## src/rtl/st_ctrl_pkg.sv

```systemverilog
// Shared types and constants for the strobe burst scheduler.
package st_ctrl_pkg;

  localparam int DEFAULT_PRD_W = 16;
  localparam int DEFAULT_LEN_W = 8;
  localparam int NUM_REQ       = 2;

  typedef enum logic [1:0] {
    IDLE = 2'd0,
    RUN  = 2'd1,
    DONE = 2'd2
  } state_t;

  // One-hot grant/done vector for a requester index.
  function automatic logic [NUM_REQ-1:0] req_onehot(input logic idx);
    return idx ? 2'b10 : 2'b01;
  endfunction

endpackage

```

## src/rtl/st_tick.sv

```systemverilog
// Period counter: counts 0..prd-1 while enabled and flags the last count.
module st_tick
  import st_ctrl_pkg::*;
#(
  parameter int PRD_W = DEFAULT_PRD_W
) (
  input  logic             clk,
  input  logic             rst,
  input  logic             clr,
  input  logic             en,
  input  logic [PRD_W-1:0] prd,
  output logic             tick
);

  localparam logic [PRD_W-1:0] ONE = PRD_W'(1);

  logic [PRD_W-1:0] cnt;
  logic             at_end;

  // The caller guarantees prd >= 1, so the counter never exceeds prd-1.
  assign at_end = (cnt == (prd - ONE));
  assign tick   = en & at_end;

  // Count while enabled, wrapping at prd-1; clear has priority.
  // NOTE: state registers use non-blocking (<=) so every flop samples pre-edge values.
  always_ff @(posedge clk or posedge rst) begin
    if (rst) begin
      cnt <= '0;
    end else if (clr) begin
      cnt <= '0;
    end else if (en) begin
      cnt <= at_end ? '0 : cnt + ONE;
    end
  end

endmodule

```

## src/rtl/st_burst_ctrl.sv

```systemverilog
// Round-robin strobe burst scheduler: grants one of two requesters a burst
// of len strobes spaced period clocks apart, then pulses done.
module st_burst_ctrl
  import st_ctrl_pkg::*;
#(
  parameter int PRD_W = DEFAULT_PRD_W,
  parameter int LEN_W = DEFAULT_LEN_W
) (
  input  logic               clk,
  input  logic               rst,
  input  logic [NUM_REQ-1:0] req,
  input  logic [PRD_W-1:0]   prd0,
  input  logic [PRD_W-1:0]   prd1,
  input  logic [LEN_W-1:0]   len0,
  input  logic [LEN_W-1:0]   len1,
  output logic [NUM_REQ-1:0] gnt,
  output logic               st,
  output logic               busy,
  output logic [NUM_REQ-1:0] done
);

  localparam logic [PRD_W-1:0] PRD_ONE = PRD_W'(1);
  localparam logic [LEN_W-1:0] LEN_ONE = LEN_W'(1);

  state_t           state;
  logic             prio;      // requester that wins when both ask
  logic             sel;       // requester currently granted
  logic [PRD_W-1:0] prd_l;
  logic [LEN_W-1:0] len_l;
  logic [LEN_W-1:0] bcnt;

  logic             win;
  logic [PRD_W-1:0] win_prd;
  logic [LEN_W-1:0] win_len;
  logic             burst_end;
  logic             tick;
  logic             tick_en;
  logic             tick_clr;

  // With both requesting the pointer decides; otherwise the lone requester wins.
  assign win     = (&req) ? prio : req[1];
  assign win_prd = win ? prd1 : prd0;
  assign win_len = win ? len1 : len0;

  // Once the last strobe is issued the period counter stops so no extra tick appears.
  assign burst_end = (bcnt == len_l);
  assign tick_en   = (state == RUN) && !burst_end;
  assign tick_clr  = (state == IDLE);

  st_tick #(
    .PRD_W(PRD_W)
  ) u_tick (
    .clk (clk),
    .rst (rst),
    .clr (tick_clr),
    .en  (tick_en),
    .prd (prd_l),
    .tick(tick)
  );

  // Scheduler FSM with registered gnt/st/busy/done.
  always_ff @(posedge clk or posedge rst) begin
    if (rst) begin
      state <= IDLE;
      gnt   <= '0;
      st    <= 1'b0;
      busy  <= 1'b0;
      done  <= '0;
      prio  <= 1'b0;
      sel   <= 1'b0;
      prd_l <= '0;
      len_l <= '0;
      bcnt  <= '0;
    end else begin
      // Pulses default low and are raised only by the branch that owns them.
      st   <= 1'b0;
      done <= '0;
      case (state)
        IDLE: begin
          if (|req) begin
            gnt   <= req_onehot(win);
            busy  <= 1'b1;
            sel   <= win;
            prio  <= ~win;
            prd_l <= (win_prd == '0) ? PRD_ONE : win_prd;
            len_l <= win_len;
            bcnt  <= '0;
            if (win_len == '0) begin
              state <= DONE;
              done  <= req_onehot(win);
            end else begin
              state <= RUN;
            end
          end
        end
        RUN: begin
          st <= tick;
          if (tick) begin
            bcnt <= bcnt + LEN_ONE;
          end
          if (!req[sel]) begin
            state <= IDLE;
            gnt   <= '0;
            busy  <= 1'b0;
          end else if (burst_end) begin
            state <= DONE;
            done  <= gnt;
          end
        end
        DONE: begin
          state <= IDLE;
          gnt   <= '0;
          busy  <= 1'b0;
        end
        default: begin
          state <= IDLE;
          gnt   <= '0;
          busy  <= 1'b0;
        end
      endcase
    end
  end

endmodule

```

## config.mk

```make
export PLATFORM = asap7
export DESIGN_NAME = st_burst_ctrl
export DESIGN_NICKNAME = d
export VERILOG_FILES = /design/src/rtl/st_ctrl_pkg.sv /design/src/rtl/st_tick.sv /design/src/rtl/st_burst_ctrl.sv
export SDC_FILE = /design/constraint.sdc
export NUM_CORES = 1
export LEC_CHECK = 0
export BUFFER_PORTS_ARGS = -buffer_cell BUFx2_ASAP7_75t_R
export CAP_MARGIN = 20
export CORE_MARGIN = 1
export CORE_UTILIZATION = 55
export CORNER = TC
export CTS_CLUSTER_DIAMETER = 15
export DETAILED_ROUTE_END_ITERATION = 10
export PLACE_DENSITY_LB_ADDON = 0.12
export SLEW_MARGIN = 25
export SYNTH_ARGS = -nofsm -noshare
export SYNTH_HDL_FRONTEND = slang
export SYNTH_SLANG_ARGS = --single-unit
```

## constraint.sdc

```tcl
# times in ps, capacitances in fF
create_clock -name clk -period 730 [get_ports clk]
set_clock_uncertainty 15 [all_clocks]
set_input_delay 73 -clock clk [delete_from_list [all_inputs] [get_ports clk]]
set_output_delay 73 -clock clk [all_outputs]
set_load 2 [all_outputs]
```

==> metrics, run 1 <==
Non-Filler Instances=625; Die Ht=12.4 um; Slowest-stage cell, CP=DFFASRHQNx1; critical path cell sequence=AND3x1 > XNOR2x2 > OR3x1 > AO21x1 > OR5x1 > OA21x2 > OA211x2; share of cells above drive strength 1=0.332; Pleak=0.0480 uW; Crit path required time=771 ps; Yosys Warn Count=1; CP peak stage delay=84 ps; switching power=174 uW; most frequent cells in the layout=BUFx2 (67), INVx1 (60), DFFASRHQNx1 (58), TIEHIx1 (58); fin. max-slew vios=0; Root Driver=BUFx2; most common cell after layout, fill and taps aside=BUFx2; Critical Setup Path Class=reg2reg; WL M3=589 um; drt via density=7.12; Routed Antenna Nets=0; vias in the first global route=4120; die area=155 um^2; boundary pin count=58; die width=12.4 um; Synth Instances=438; FF-to-FF End=u_tick.cnt[5]; Top FF cell, synth=DFFASRHQNx1; pwr dens=5970 nW/um^2; Placed Cells=610; routability congestion estimate=0.560; initial core utilization=0.562; synthesized area=60.1 um^2; clock insertion delay at the later pin of the skew report=62 ps; post-DR wirelength/cell=1.90 um; post-synth cell types=34; combinational share of power=0.467; fin util=0.648; switching fraction of total power=0.421; first-pass GRT wire length=1.94 mm; Core Area=107 um^2; WL M4=111 um; cts repair resizes=0; reg2reg start=prd_l[1]; critical-path maximum fanout=16; Final min period=479 ps; post-synthesis sequential element count=58; Max rail drop VDD=0.00273 V; Post-CTS Setup Inserts=0; DRT iter0 DRCs=97; GR Overflow Total=0; status=finished, final reports clean; H-tree depth=3; sequential element share of the synthesized area=0.366; Setup Viol. Count Final=0; Flop pwr share=0.373; FF-to-FF path depth=7; clk buf depth=2; IO buf count=57; slew margin rel.=0.353; Worst-Margin Slew=207 ps; crit path DAT=519 ps; CTS tree=done; cts bufs inserted=9; wl on M2=438 um; final net count=597; final wirelength=1.19 mm; # rows=38; Max Clk Rate=2090 MHz; flop2flop setup slack=251 ps; CTS Sinks=58; clock share of power=0.160; Hold Crit Class=in2async; Syn Area/Cell=0.137 um^2; Fin. Hold Viols=0; area grow syn2layout=15.4%; DP HPWL=947 um; diodes inserted=0; asr flop ratio synth=1.00; CP endpoint kind=flip-flop; Pint=239 uW; CP Launch Type=flip-flop; clock-pin slew of the registers on the worst-case setup and hold paths=30 ps; largest net degree at the start of global routing=52; Critical Path Source=prd_l[1]; cts hold-fix bufs=0; RSZ-0062 raised after global routing=no; Total GRT Usage=0.0987; Max-Cap Viols=0; final worst-path cycle share=0.656; DR vias=4451; TNS Setup=0 ps; First-pass DRT Iterations=4; drt drc=0
power by group through the flow:
stage / combinational [uW] / sequential (uW) / clock [uW]
floorplan: 185 / 145 / 0
global placement: 188 / 155 / 0
detailed placement: 192 / 157 / 0
CTS: 193 / 154 / 67.1
global route: 203 / 156 / 70.3
finish: 193 / 154 / 66.3
worst max-delay path, delay by kind of cell (launching register included):
family | cells | cell delay, ps
flip-flops | 1 | 84
AO/OA/AOI/OAI | 3 | 137
AND/OR/NAND/NOR | 3 | 181
XOR/XNOR | 1 | 49
stage by stage:
step | total power, uW | hold slack [ps] | area (um^2) | worst slack (ps)
after floorplan | 329 | 40.2 | 62.5 | 341
after global placement | 344 | 43.1 | 67.2 | 268
after detailed placement | 349 | 42.1 | 67.8 | 261
after CTS | 414 | 7.64 | 69.3 | 255
after global routing | 430 | 3.73 | 69.3 | 241
final | 414 | 8.34 | 69.3 | 251
cells by family after synthesis:
logic type	share of synthesized area
XOR/XNOR	0.0857
other	0.000728
AO/OA/AOI/OAI	0.212
flip-flops	0.366
AND/OR/NAND/NOR	0.263
buffers and inverters	0.0728
synth_stat cells, drive strengths merged, types with 15 or more instances:
cell,number,area share
NAND2,34,0.050
AND3,19,0.028
AOI21,28,0.054
DFFASRHQN,58,0.37
INV,61,0.044
AND2,21,0.039
BUF,20,0.028
AO21,23,0.034
XNOR2,22,0.059
OA211,34,0.066
OR4,21,0.036
OR3,15,0.022
worst max path at each step:
stage	to	depth (start not counted)	slack, ps
floorplan	u_tick.cnt[10]	10	341
global placement	u_tick.cnt[5]	7	268
detailed placement	u_tick.cnt[5]	7	261
CTS	u_tick.cnt[5]	7	255
global route	u_tick.cnt[5]	7	241
finish	u_tick.cnt[5]	7	251
routing by layer:
| layer | up-vias | share of wire | GRT usage |
|---|---|---|---|
| M1 | 1696 | - | - |
| M2 | 2461 | 0.37 | 0.227 |
| M3 | 255 | 0.50 | 0.194 |
| M4 | 39 | 0.093 | 0.0274 |
| M5 | 0 | 0.042 | 0.0367 |
| M6 | 0 | 0 | 0 |
| M7 | - | 0 | 0 |
state kept, by name, indices dropped and copies added, names as in the netlist:
name / cells
busy: 1
state: 2
prd_l: 16
done: 2
st: 1
gnt: 2
prio: 1
u_tick.cnt: 16
len_l: 8
bcnt: 8
sel: 1
layout make-up:
class,count,area [um^2]
inverter,61,2.68
tap,76,2.22
clock inverter,1,0.0729
multi-input combinational,298,33.7
timing repair buffer,59,4.71
fill,605,37.6
sequential,58,22.0
clock buffer,14,1.46
tie,58,2.54
No activity file was read; power rests on OpenSTA's default activity.
==> run 2, diff against run 1 <==
==> constraint.sdc (replaced) <==
# times in ps, capacitances in fF
create_clock -name clk -period 500 [get_ports clk]
set_clock_uncertainty 15 [all_clocks]
set_input_delay 50 -clock clk [delete_from_list [all_inputs] [get_ports clk]]
set_output_delay 50 -clock clk [all_outputs]
set_load 2 [all_outputs]
==> run 2 against run 1 <==
Count of clock-buffer cells in the layout is 1 higher; worst hold slack worse by 0.76 ps; clock power is 35% higher; critical path type unchanged.
==> metrics, run 2 (synthesis gave the netlist of run 1 again) <==
status=finished, final reports clean (unchanged); flop2flop setup slack=29 ps (was 251 ps); final net count=603 (was 597); First-pass DRT Iterations=3 (was 4); Max rail drop VDD=0.00332 V (was 0.00273 V); DRT iter0 DRCs=103 (was 97); FF-to-FF path depth=7 (unchanged); DP HPWL=960 um (was 947 um); clock insertion delay at the later pin of the skew report=63 ps (was 62 ps); Register Area=22.0 um^2 (unchanged); # rows=38 (unchanged); Max Clk Rate=2120 MHz (was 2090 MHz); post-DR wirelength/cell=1.89 um (was 1.90 um); die area=155 um^2 (unchanged); WL M3=583 um (was 589 um); GR Overflow Total=0 (unchanged); Crit path required time=541 ps (was 771 ps); switching power=253 uW (was 174 uW); drt drc=0 (unchanged); Hold Crit Class=in2reg (was in2async); final instance area=69.8 um^2 (was 69.3 um^2); Die Ht=12.4 um (unchanged); first-pass GRT wire length=1.97 mm (was 1.94 mm); WHS=7.58 ps (was 8.34 ps); die width=12.4 um (unchanged); final wirelength=1.19 mm (about the same); largest net degree at the start of global routing=39 (was 52); drt via density=7.05 (was 7.12); area grow syn2layout=16.2% (was 15.4%); post-route setup slack=29.3 ps (was 251 ps); routability congestion estimate=0.555 (was 0.560); initial core utilization=0.562 (unchanged); Hold EP=prd_l[15]; pre-CTS setup slack=40.7 ps (was 261 ps); Worst-Margin Slew=181 ps (was 207 ps); final worst-path cycle share=0.941 (was 0.656); hold path depth=4; clk buf depth=2 (unchanged); Final min period=471 ps (was 479 ps); TNS Setup=0 ps (unchanged); Max-Cap Viols=0 (unchanged); clock-pin slew of the registers on the worst-case setup and hold paths=32 ps (was 30 ps); diodes inserted=0 (unchanged); CTS tree=done (unchanged); Post-CTS Setup Inserts=0 (unchanged); FF-to-FF End=u_tick.cnt[5] (unchanged); CP Launch Type=flip-flop (unchanged); area occupied by multi-input gates=33.7 um^2 (unchanged); WL M4=122 um (was 111 um); H-tree depth=3 (unchanged); switching fraction of total power=0.423 (was 0.421); DR vias=4457 (was 4451); Critical Setup Path Class=reg2reg (unchanged); slew margin rel.=0.435 (was 0.353); IO buf count=57 (unchanged); top flop regs=prd_l: 16 flops, u_tick.cnt: 16 flops (unchanged); CTS Sinks=58 (unchanged); Core Area=107 um^2 (unchanged); pwr dens=8580 nW/um^2 (was 5970 nW/um^2); Total GRT Usage=0.0997 (was 0.0987); CP endpoint kind=flip-flop (unchanged); Setup Viol. Count Final=0 (unchanged); fin. max-slew vios=0 (unchanged); vias in the first global route=4229 (was 4120); critical-path maximum fanout=16 (unchanged); Routed Antenna Nets=0 (unchanged); fillers=608 (was 605); Flop pwr share=0.364 (was 0.373); share of cells above drive strength 1=0.340 (was 0.332); Root Driver=BUFx2 (unchanged); boundary pin count=58 (unchanged); Pint=345 uW (was 239 uW); most common cell after layout, fill and taps aside=BUFx2 (unchanged); HP Start=prd1[15]; most frequent cells in the layout=BUFx2 (73), INVx1 (60), DFFASRHQNx1 (58), TIEHIx1 (58) (was BUFx2 (67), INVx1 (60), DFFASRHQNx1 (58), TIEHIx1 (58)); wl on M2=441 um (was 438 um); DP Area=68.1 um^2 (was 67.8 um^2); reg2reg start=prd_l[2] (was prd_l[1]); Fin. Hold Viols=0 (unchanged); RSZ-0062 raised after global routing=no (unchanged); clock share of power=0.150 (was 0.160); Pleak=0.0484 uW (was 0.0480 uW); cts bufs inserted=9 (unchanged); uppermost layer routed=M5 (unchanged); crit path DAT=512 ps (was 519 ps); combinational share of power=0.486 (was 0.467)
[run 2: cell types whose count changed in the layout (fill, tap and decap cells not counted), sizes merged]
cell  delta
BUF      +7
[run 2: critical path: stages (launching register included)]
cell         delay, ps
DFFASRHQNx1         77
AND3x1              75
XNOR2x2             49
OR3x1               34
AO21x1              23
OR5x1               70
OA21x2              58
OA211x2             56
[run 2: layer usage]
metal	GRT usage	vias up
M1	-	1709
M2	0.232	2438
M3	0.195	273
M4	0.0289	37
M5	0.0343	0
M6	0	0
M7	0	-
[run 2: cell type report]
cell class	instances	area share
multi-input combinational	298	0.482
sequential	58	0.315
timing repair buffer	65	0.0756
inverter	61	0.0384
tie	58	0.0364
tap	76	0.0318
clock buffer	15	0.0190
clock inverter	1	0.00125
[run 2: repair_timing]
item / CTS / global route
endpoints found under the hold margin: 10 / 1
resized for setup: 0 / 0
hold buffers: 2 / 1
[run 2: through the flow]
step	std cells	utilization	power [uW]
final	632	0.653	599
after global routing	632	0.653	623
after CTS	631	0.652	599
after detailed placement	613	0.637	511
after global placement	611	0.631	505
after floorplan	495	-	481
[run 2: power groups by stage]
stage                     Combinational [uW]  Sequential (uW)  Clock [uW]
after global placement                   284              221           0
after detailed placement                 290              222           0
final                                    291              218        89.6
after CTS                                290              218        90.6
after floorplan                          269              211           0
after global routing                     306              221        95.3
[run 2: how the worst max path moves through the flow]
stage | from | end | cells past startpoint
detailed placement | prd_l[2] | u_tick.cnt[5] | 7
finish | prd_l[2] | u_tick.cnt[5] | 7
floorplan | prd_l[1] | u_tick.cnt[10] | 10
global route | prd_l[2] | u_tick.cnt[5] | 7
CTS | prd_l[2] | u_tick.cnt[5] | 7
global placement | prd_l[2] | u_tick.cnt[5] | 7
==> run 3, diff against run 2 <==
==> constraint.sdc (replaced) <==
# times in ps, capacitances in fF
create_clock -name clk -period 550 [get_ports clk]
set_clock_uncertainty 15 [all_clocks]
set_input_delay 55 -clock clk [delete_from_list [all_inputs] [get_ports clk]]
set_output_delay 55 -clock clk [all_outputs]
set_load 2 [all_outputs]
==> run 3 against run 2 <==
Via count shrank 0.45%; first-iteration DRC count shrank 28%; critical path type unchanged; non-clock buffer count shrank 5; cell count shrank 0.95%; power shrank 8.5%.
==> metrics, run 3 (synthesis gave the netlist of run 1 again) <==
fillers=603 (was 608); diodes inserted=0 (unchanged); fin. max-slew vios=0 (unchanged); pwr dens=7900 nW/um^2 (was 8580 nW/um^2); DP HPWL=947 um (was 960 um); most frequent cells in the layout=BUFx2 (68), INVx1 (60), DFFASRHQNx1 (58), TIEHIx1 (58) (was BUFx2 (73), INVx1 (60), DFFASRHQNx1 (58), TIEHIx1 (58)); initial core utilization=0.562 (unchanged); largest net degree at the start of global routing=52 (was 39); Die Ht=12.4 um (unchanged); Worst-Margin Slew=205 ps (was 181 ps); Register Area=22.0 um^2 (unchanged); Core Area=107 um^2 (unchanged); clk buf depth=2 (unchanged); most common cell after layout, fill and taps aside=BUFx2 (unchanged); RSZ-0062 raised after global routing=no (unchanged); Critical Setup Path Class=reg2reg (unchanged); # rows=38 (unchanged); Total GRT Usage=0.0982 (was 0.0997); Final min period=478 ps (was 471 ps); area grow syn2layout=15.6% (was 16.2%); share of cells above drive strength 1=0.333 (was 0.340); cts hold-fix bufs=1 (was 2); routability congestion estimate=0.560 (was 0.555); cts repair resizes=0 (unchanged); Hold Crit Class=in2async (was in2reg); Placed Cells=610 (was 613); Crit path required time=590 ps (was 541 ps); cts bufs inserted=9 (unchanged); status=finished, final reports clean (unchanged); Root Driver=BUFx2 (unchanged); Fin. Hold Viols=0 (unchanged); Max Clk Rate=2090 MHz (was 2120 MHz); post-DR wirelength/cell=1.89 um (about the same); drt drc=0 (unchanged); final instance area=69.4 um^2 (was 69.8 um^2); vias in the first global route=4141 (was 4229); final worst-path cycle share=0.869 (was 0.941); CP Launch Type=flip-flop (unchanged); drt via density=7.09 (was 7.05); GR Overflow Total=0 (unchanged); Pleak=0.0481 uW (was 0.0484 uW); CTS Sinks=58 (unchanged); Routed Antenna Nets=0 (unchanged); Max rail drop VDD=0.00400 V (was 0.00332 V); die width=12.4 um (unchanged); first-pass GRT wire length=1.93 mm (was 1.97 mm); DP Area=67.8 um^2 (was 68.1 um^2); final wirelength=1.18 mm (was 1.19 mm); crit path DAT=518 ps (was 512 ps); clock insertion delay at the later pin of the skew report=62 ps (was 63 ps); clock-pin slew of the registers on the worst-case setup and hold paths=29 ps (was 32 ps); DR vias=4437 (was 4457); boundary pin count=58 (unchanged); top flop regs=prd_l: 16 flops, u_tick.cnt: 16 flops (unchanged); TNS Setup=0 ps (unchanged); DRT iter0 DRCs=74 (was 103); CP endpoint kind=flip-flop (unchanged); IO buf count=57 (unchanged); final net count=598 (was 603); Post-CTS Setup Inserts=0 (unchanged); critical-path maximum fanout=16 (unchanged); Power, Total=548 uW (was 599 uW); die area=155 um^2 (unchanged); area occupied by multi-input gates=33.7 um^2 (unchanged); H-tree depth=3 (unchanged); slew margin rel.=0.360 (was 0.435); CTS tree=done (unchanged); First-pass DRT Iterations=3 (unchanged); Setup Viol. Count Final=0 (unchanged); Max-Cap Viols=0 (unchanged); Non-Filler Instances=626 (was 632)
[run 3: changes by cell type in the layout (fill, tap and decap cells not counted)]
cell and change:
BUFx2 -5, BUFx3 -3, BUFx8 +2, BUFx12 +1
BUFx16f -1, INVx3 +1, INVx4 -1
[run 3: metal layers]
metal,vias up,wire length [um],GRT usage
M1,1698,-,-
M2,2430,443,0.225
M3,263,578,0.191
M4,46,106,0.0268
M5,0,55,0.0408
M6,0,0,0
M7,-,0,0
[run 3: layout make-up]
cell class	count	area share
inverters	61	0.0387
flip-flops and latches	58	0.317
well taps	76	0.0319
clock buffers	14	0.0210
tie cells	58	0.0366
repair buffers	60	0.0689
clock inverters	1	0.00105
multi-input cells	298	0.485
[run 3: path summary, 6_finish.rpt]
kind                            startpoint  depth (start not counted)  slack [ps]            end
worst max-delay path              prd_l[1]                          7          72  u_tick.cnt[5]
worst max register to register    prd_l[1]                          7          72  u_tick.cnt[5]
min in group clk                    req[1]                          3          10       state[1]
worst min-delay path                   rst                          3           8        bcnt[0]
max in group asynchronous              rst                          5         407       prd_l[6]
worst min register to register      gnt[0]                          1          42         gnt[0]
[run 3: where the power goes]
| part | switching, uW | internal, uW | leakage [uW] |
|---|---|---|---|
| combinational | 134 | 122 | 0.0368 |
| clock | 43.2 | 44.4 | 0.00178 |
| sequential | 52.7 | 151 | 0.00945 |
[run 3: worst max-delay path, cell delays in order, from the launching register on]
cell and delay, ps:
DFFASRHQNx1 83, AND3x1 77, XNOR2x2 49, OR3x1 34, AO21x1 23, OR5x1 68
OA21x2 59, OA211x2 56
[run 3: per-stage QoR]
step / worst slack (ps) / util / hold slack [ps]
final: 72.2 / 0.649 / 7.60
after global routing: 61.7 / 0.649 / 2.80
after CTS: 74.7 / 0.649 / 6.12
after detailed placement: 81.1 / 0.634 / 42.1
after global placement: 87.9 / 0.629 / 43.1
after floorplan: 161 / - / 40.2
